==> config.mk <==
export PLATFORM = ihp-sg13g2
export DESIGN_NAME = uart_rx_ctrl
export DESIGN_NICKNAME = d
export VERILOG_FILES = /design/src/rtl/uart_pkg.sv /design/src/rtl/uart_fifo.sv /design/src/rtl/uart_rx_ctrl.sv
export SDC_FILE = /design/constraint.sdc
export NUM_CORES = 1
export LEC_CHECK = 0
export ABC_AREA = 1
export BUFFER_PORTS_ARGS = -buffer_cell sg13g2_buf_4
export CAP_MARGIN = 25
export CORE_UTILIZATION = 50
export DETAILED_ROUTE_END_ITERATION = 6
export GPL_TIMING_DRIVEN = 0
export PLACE_DENSITY_LB_ADDON = 0.3
export RECOVER_POWER = 50
export SLEW_MARGIN = 20
export SYNTH_ARGS = -nofsm -noshare
export SYNTH_HDL_FRONTEND = slang
export SYNTH_HIERARCHICAL = 1
export SYNTH_SLANG_ARGS = --single-unit
==> constraint.sdc <==
create_clock -name clk -period 2.4 [get_ports clk]
set_input_delay 0.48 -clock clk [delete_from_list [all_inputs] [get_ports clk]]
set_output_delay 0.48 -clock clk [all_outputs]
set_load 0.005 [all_outputs]
==> src/rtl/uart_pkg.sv <==
// Shared types and helpers for the UART receive path.
package uart_pkg;

    localparam int BYTE_W = 8;

    typedef enum logic [1:0] {
        ST_OFF,
        ST_IDLE,
        ST_BURST
    } rx_state_t;

    // One character is start + 8 data + stop = 10 bit periods.
    function automatic int char_cycles(input int clock, input int rate);
        return 10 * (clock / rate);
    endfunction

endpackage

==> src/rtl/uart_fifo.sv <==
// First-word fall-through FIFO with occupancy count.
module uart_fifo
    import uart_pkg::*;
#(
    parameter int DEPTH = 16,
    parameter int WIDTH = 8
) (
    input  logic                       clk,
    input  logic                       reset,
    input  logic                       push,
    input  logic [WIDTH-1:0]           din,
    input  logic                       pop,
    output logic [WIDTH-1:0]           dout,
    output logic                       valid,
    output logic                       full,
    output logic [$clog2(DEPTH):0]     count
);

    localparam int AW = $clog2(DEPTH);
    localparam int CW = AW + 1;

    logic [WIDTH-1:0] mem [DEPTH];
    logic [AW-1:0]    wptr;
    logic [AW-1:0]    rptr;
    logic             do_pop;
    logic             wr_en;

    assign valid  = (count != '0);
    assign full   = (count == CW'(DEPTH));
    assign do_pop = pop && valid;
    // A pop frees the slot the same cycle, so a full FIFO still accepts.
    assign wr_en  = push && (!full || do_pop);
    assign dout   = valid ? mem[rptr] : '0;

    always_ff @(posedge clk) begin
        if (wr_en)
            mem[wptr] <= din;
    end

    always_ff @(posedge clk or posedge reset) begin
        if (reset) begin
            wptr  <= '0;
            rptr  <= '0;
            count <= '0;
        end else begin
            if (wr_en)
                wptr <= wptr + 1'b1;
            if (do_pop)
                rptr <= rptr + 1'b1;
            unique case ({wr_en, do_pop})
                2'b10:   count <= count + 1'b1;
                2'b01:   count <= count - 1'b1;
                default: count <= count;
            endcase
        end
    end

endmodule

==> src/rtl/uart_rx_ctrl.sv <==
// UART receive controller: toggle synchronizer, byte FIFO,
// overflow accounting and inter-burst idle detection.
module uart_rx_ctrl
    import uart_pkg::*;
#(
    parameter int CLOCK         = 50000000,
    parameter int RATE          = 9600,
    parameter int DEPTH         = 16,
    parameter int TIMEOUT_CHARS = 4
) (
    input  logic                   clk,
    input  logic                   reset,
    input  logic [7:0]             rx_char,
    input  logic                   rx_toggle,
    input  logic                   rx_enable,
    output logic [7:0]             out_data,
    output logic                   out_valid,
    input  logic                   out_ready,
    output logic [$clog2(DEPTH):0] fifo_count,
    output logic                   overflow,
    output logic [7:0]             drop_count,
    input  logic                   clr_overflow,
    output logic                   idle_timeout
);

    localparam int TERM = TIMEOUT_CHARS * char_cycles(CLOCK, RATE) - 1;
    localparam int TW   = (TERM > 0) ? $clog2(TERM + 1) : 1;

    logic          sync1;
    logic          sync2;
    logic          track;
    logic [1:0]    prime;
    logic          rx_ev;
    logic          push;
    logic          full;
    logic          drop;
    rx_state_t     state;
    logic [TW-1:0] gap;

    // Track follows the synchronizer for two cycles after reset so a
    // toggle line already high at release never looks like an edge.
    assign rx_ev = prime[1] && (sync2 != track);
    assign push  = rx_ev && rx_enable && (state != ST_OFF);
    assign drop  = push && full && !(out_valid && out_ready);

    always_ff @(posedge clk or posedge reset) begin
        if (reset) begin
            sync1 <= 1'b0;
            sync2 <= 1'b0;
            track <= 1'b0;
            prime <= 2'b00;
        end else begin
            sync1 <= rx_toggle;
            sync2 <= sync1;
            prime <= {prime[0], 1'b1};
            track <= prime[1] ? sync2 : sync1;
        end
    end

    always_ff @(posedge clk or posedge reset) begin
        if (reset) begin
            overflow   <= 1'b0;
            drop_count <= '0;
        end else if (clr_overflow) begin
            overflow   <= 1'b0;
            drop_count <= '0;
        end else if (drop) begin
            overflow <= 1'b1;
            if (drop_count != 8'hFF)
                drop_count <= drop_count + 1'b1;
        end
    end

    always_ff @(posedge clk or posedge reset) begin
        if (reset) begin
            state        <= ST_OFF;
            gap          <= '0;
            idle_timeout <= 1'b0;
        end else begin
            idle_timeout <= 1'b0;
            if (!rx_enable) begin
                state <= ST_OFF;
                gap   <= '0;
            end else begin
                unique case (state)
                    ST_OFF: state <= ST_IDLE;
                    ST_IDLE: begin
                        if (rx_ev) begin
                            state <= ST_BURST;
                            gap   <= '0;
                        end
                    end
                    ST_BURST: begin
                        if (rx_ev) begin
                            gap <= '0;
                        end else if (gap == TW'(TERM)) begin
                            idle_timeout <= 1'b1;
                            state        <= ST_IDLE;
                        end else begin
                            gap <= gap + 1'b1;
                        end
                    end
                    default: state <= ST_OFF;
                endcase
            end
        end
    end

    uart_fifo #(
        .DEPTH (DEPTH),
        .WIDTH (BYTE_W)
    ) u_fifo (
        .clk   (clk),
        .reset (reset),
        .push  (push),
        .din   (rx_char),
        .pop   (out_ready),
        .dout  (out_data),
        .valid (out_valid),
        .full  (full),
        .count (fifo_count)
    );

endmodule

==> run summary <==
routability cong.: 0.489
CP required: 1.92 ns
Starting Density: 50.8%
library cells used by synthesis: 33
ANT cells: 0
Hold Fails Final Rpt: 0
final wirelength: 34100 um
first-pass GRT wire length: 51800 um
CTS tree: built
die area: 0.0445 mm^2
Longest Clk Path Bufs: 3
IO Count: 38
initial antenna violation count: 0
post-synthesis cell area: 0.0155 mm^2
crit-path cells: buf_2 > buf_4 > nor2_2 > buf_1 > buf_4 > a22oi_1 > nand3_1 > nand3_1 > a21oi_1 > buf_4
slowest stage delay, CP: 0.19 ns
GR Overflow Total: 0
violations in the final reports: fanout limit
Max-slew headroom: 84.1%
FP Rows: 46
RSZ-0062 raised after global routing: false
Setup crit start kind: flop
setup TNS: 0 ns
Hold Path Depth: 0
antenna viol nets, final: 0
largest net degree at the start of global routing: 17
Most used DFF post-synth: dfrbpq_1
Root Buffer: buf_8
via-per-instance ratio: 5.99
Worst Skew: 0.00647 ns
DR iter-0 viols: 455
synth top area cells: dfrbpq_1, o21ai_1, nand2_1, nand3_1, nand2b_1
Slowest-stage cell, CP: buf_1
worst skew pair latency: 0.38 ns
Final Cell Area: 0.0189 mm^2
Ys Warns: 4
Area Overhead vs Synth: 21.9%
DR pass1 iterations: 4
Worst path depth: 10
Die X: 211 um
Synth Register Bits: 176
Fill cells: 1585
leak pwr: 829 nW
share of layout cells above drive strength 1: 10.4%
Crit path max-delay family: buffers and inverters
peak supply drop: 7.81 mV
Tcrit/Tclk final: 95.8%
Fmax: 435 MHz
tap cell count: 0
critical path data arrival time: 1.82 ns
HP Class: reg2reg
Die Ht: 211 um
port bufs: 37
clock sinks: 176
max-fanout violation count: 1
CP dominant cell by count: buf_4
power density over cell area: 549 mW/mm^2
total CTS buffers: 49
worst slew pin tran: 0.399 ns
WS Path Type: reg2out
Remaining DRCs: 0
most frequent cells after synthesis: nand2_1, dfrbpq_1, o21ai_1
fin nets: 1247
DP Wirelength: 25500 um
Core ar.: 0.0305 mm^2
GR Util All Layers: 10.3%
area post-placement: 0.0173 mm^2
final slew viol count: 0
Worst Path Buf+Inv: 5
Synth Instances: 964
critical path capture point type: output port
CTS HTree Levels: 5
sequential fraction of the synthesis area: 55.7%
# setup viols final: 0
r2r worst-path depth: 14
Tmin final: 2.30 ns
vias in the first global route: 7345
outcome: complete, but fails checks
top-area cell type share of the netlist area: 55.7%
vias: 7471
synthesized area per cell: 16.0 um^2
wire per inst: 27.3 um
most common cell in the netlist: nand2_1
leading area contributor after synthesis: dfrbpq_1
Worst-path clk slew: 0.03 ns
Max Cap Viol: 0
Worst Path Max Fanout: 8
## final cells by class
class,instances,area (um^2),share of cell area (%)
sequential,176,8620,45.7
multi-input combinational,671,5860,31.1
clock buffer,49,1500,7.98
timing repair buffer,91,983,5.22
tie,129,936,4.97
buffer,49,484,2.57
inverter,66,379,2.01
clock inverter,16,87.1,0.462
## worst paths after layout
| path | startpoint | to | slack, ns |
|---|---|---|---|
| max reg2reg | sync2 | u_fifo/mem[7][6] | 0.18 |
| max | u_fifo/rptr[0] | out_data[1] | 0.10 |
| max in group asynchronous | reset | gap[4] | 1.08 |
| min reg2reg | prime[0] | prime[1] | 0.19 |
| min in group asynchronous | reset | drop_count[7] | 0.61 |
| min | prime[0] | prime[1] | 0.19 |
## cell usage in the layout (no fill, tap or decap), drive strengths merged
| master | synthesis | layout |
|---|---|---|
| dfrbpq | 176 | 176 |
| nor4 | 1 | 1 |
| nor2 | 45 | 45 |
| nand3b | 1 | 1 |
| mux2 | 1 | 1 |
| buf | 49 | 171 |
| nor2b | 4 | 4 |
| o21ai | 147 | 147 |
| tiehi | 2 | 129 |
| nand2b | 68 | 68 |
| nand3 | 105 | 105 |
| inv | 66 | 82 |
| nand4 | 2 | 2 |
| a21o | 1 | 1 |
| xnor2 | 8 | 8 |
| nand2 | 204 | 204 |
| a21oi | 45 | 45 |
| xor2 | 1 | 1 |
| a22oi | 15 | 15 |
| and2 | 1 | 1 |
| dlygate4sd2 | 0 | 18 |
| nor3 | 20 | 20 |
| and3 | 2 | 2 |
## sequential cells by signal, indices dropped and copies added, names as in the netlist, 2 cells and up
signal / flops
u_fifo/mem: 128
gap: 18
drop_count: 8
u_fifo/count: 5
u_fifo/rptr: 4
u_fifo/wptr: 4
prime: 2
state: 2
## metrics by stage
stage                     hold WS [ns]  total power [mW]  worst slack, ns  utilization, %  std cells
final                            0.193              10.3            0.100            61.9       1247
after global routing             0.200              10.8          0.00734            61.9       1247
after CTS                        0.173              10.3          0.00480            62.2       1247
after detailed placement         0.187              7.31            0.156            56.8       1182
after global placement           0.185              7.13            0.412            55.6       1128
after floorplan                  0.184              6.34            0.922               -       1091
## report_power, final
| group | internal [mW] | switching [mW] | total [mW] |
|---|---|---|---|
| clock network | 2.00 | 0.967 | 2.97 |
| registers | 4.85 | 0.226 | 5.08 |
| logic | 0.889 | 1.41 | 2.30 |
| total | 7.74 | 2.61 | 10.3 |
## kinds of logic (layout without fill, tap and decap cells)
kind of cell	Yosys count	in the layout	share of synthesized area, %
other	2	129	0.0938
multiplexers	1	1	0.117
AND/OR/NAND/NOR	453	453	24.9
flip-flops	176	176	55.7
buffers and inverters	115	271	5.89
XOR/XNOR	9	9	0.845
AO/OA/AOI/OAI	208	208	12.4
## repair_timing
action / CTS / global route
setup buffers: 0 / 0
setup endpoints to repair: 8 / 8
hold buffers: 0 / 0
pin swaps: 0 / 2
resized for setup: 16 / 12
## routing by layer
layer / wire [um] / global-route usage [%]
Metal4: 2010 / 0.707
Metal5: 54 / 0
Metal3: 14900 / 15.8
Metal2: 17100 / 25.7
Note: power is estimated with default switching activity, not from simulation.
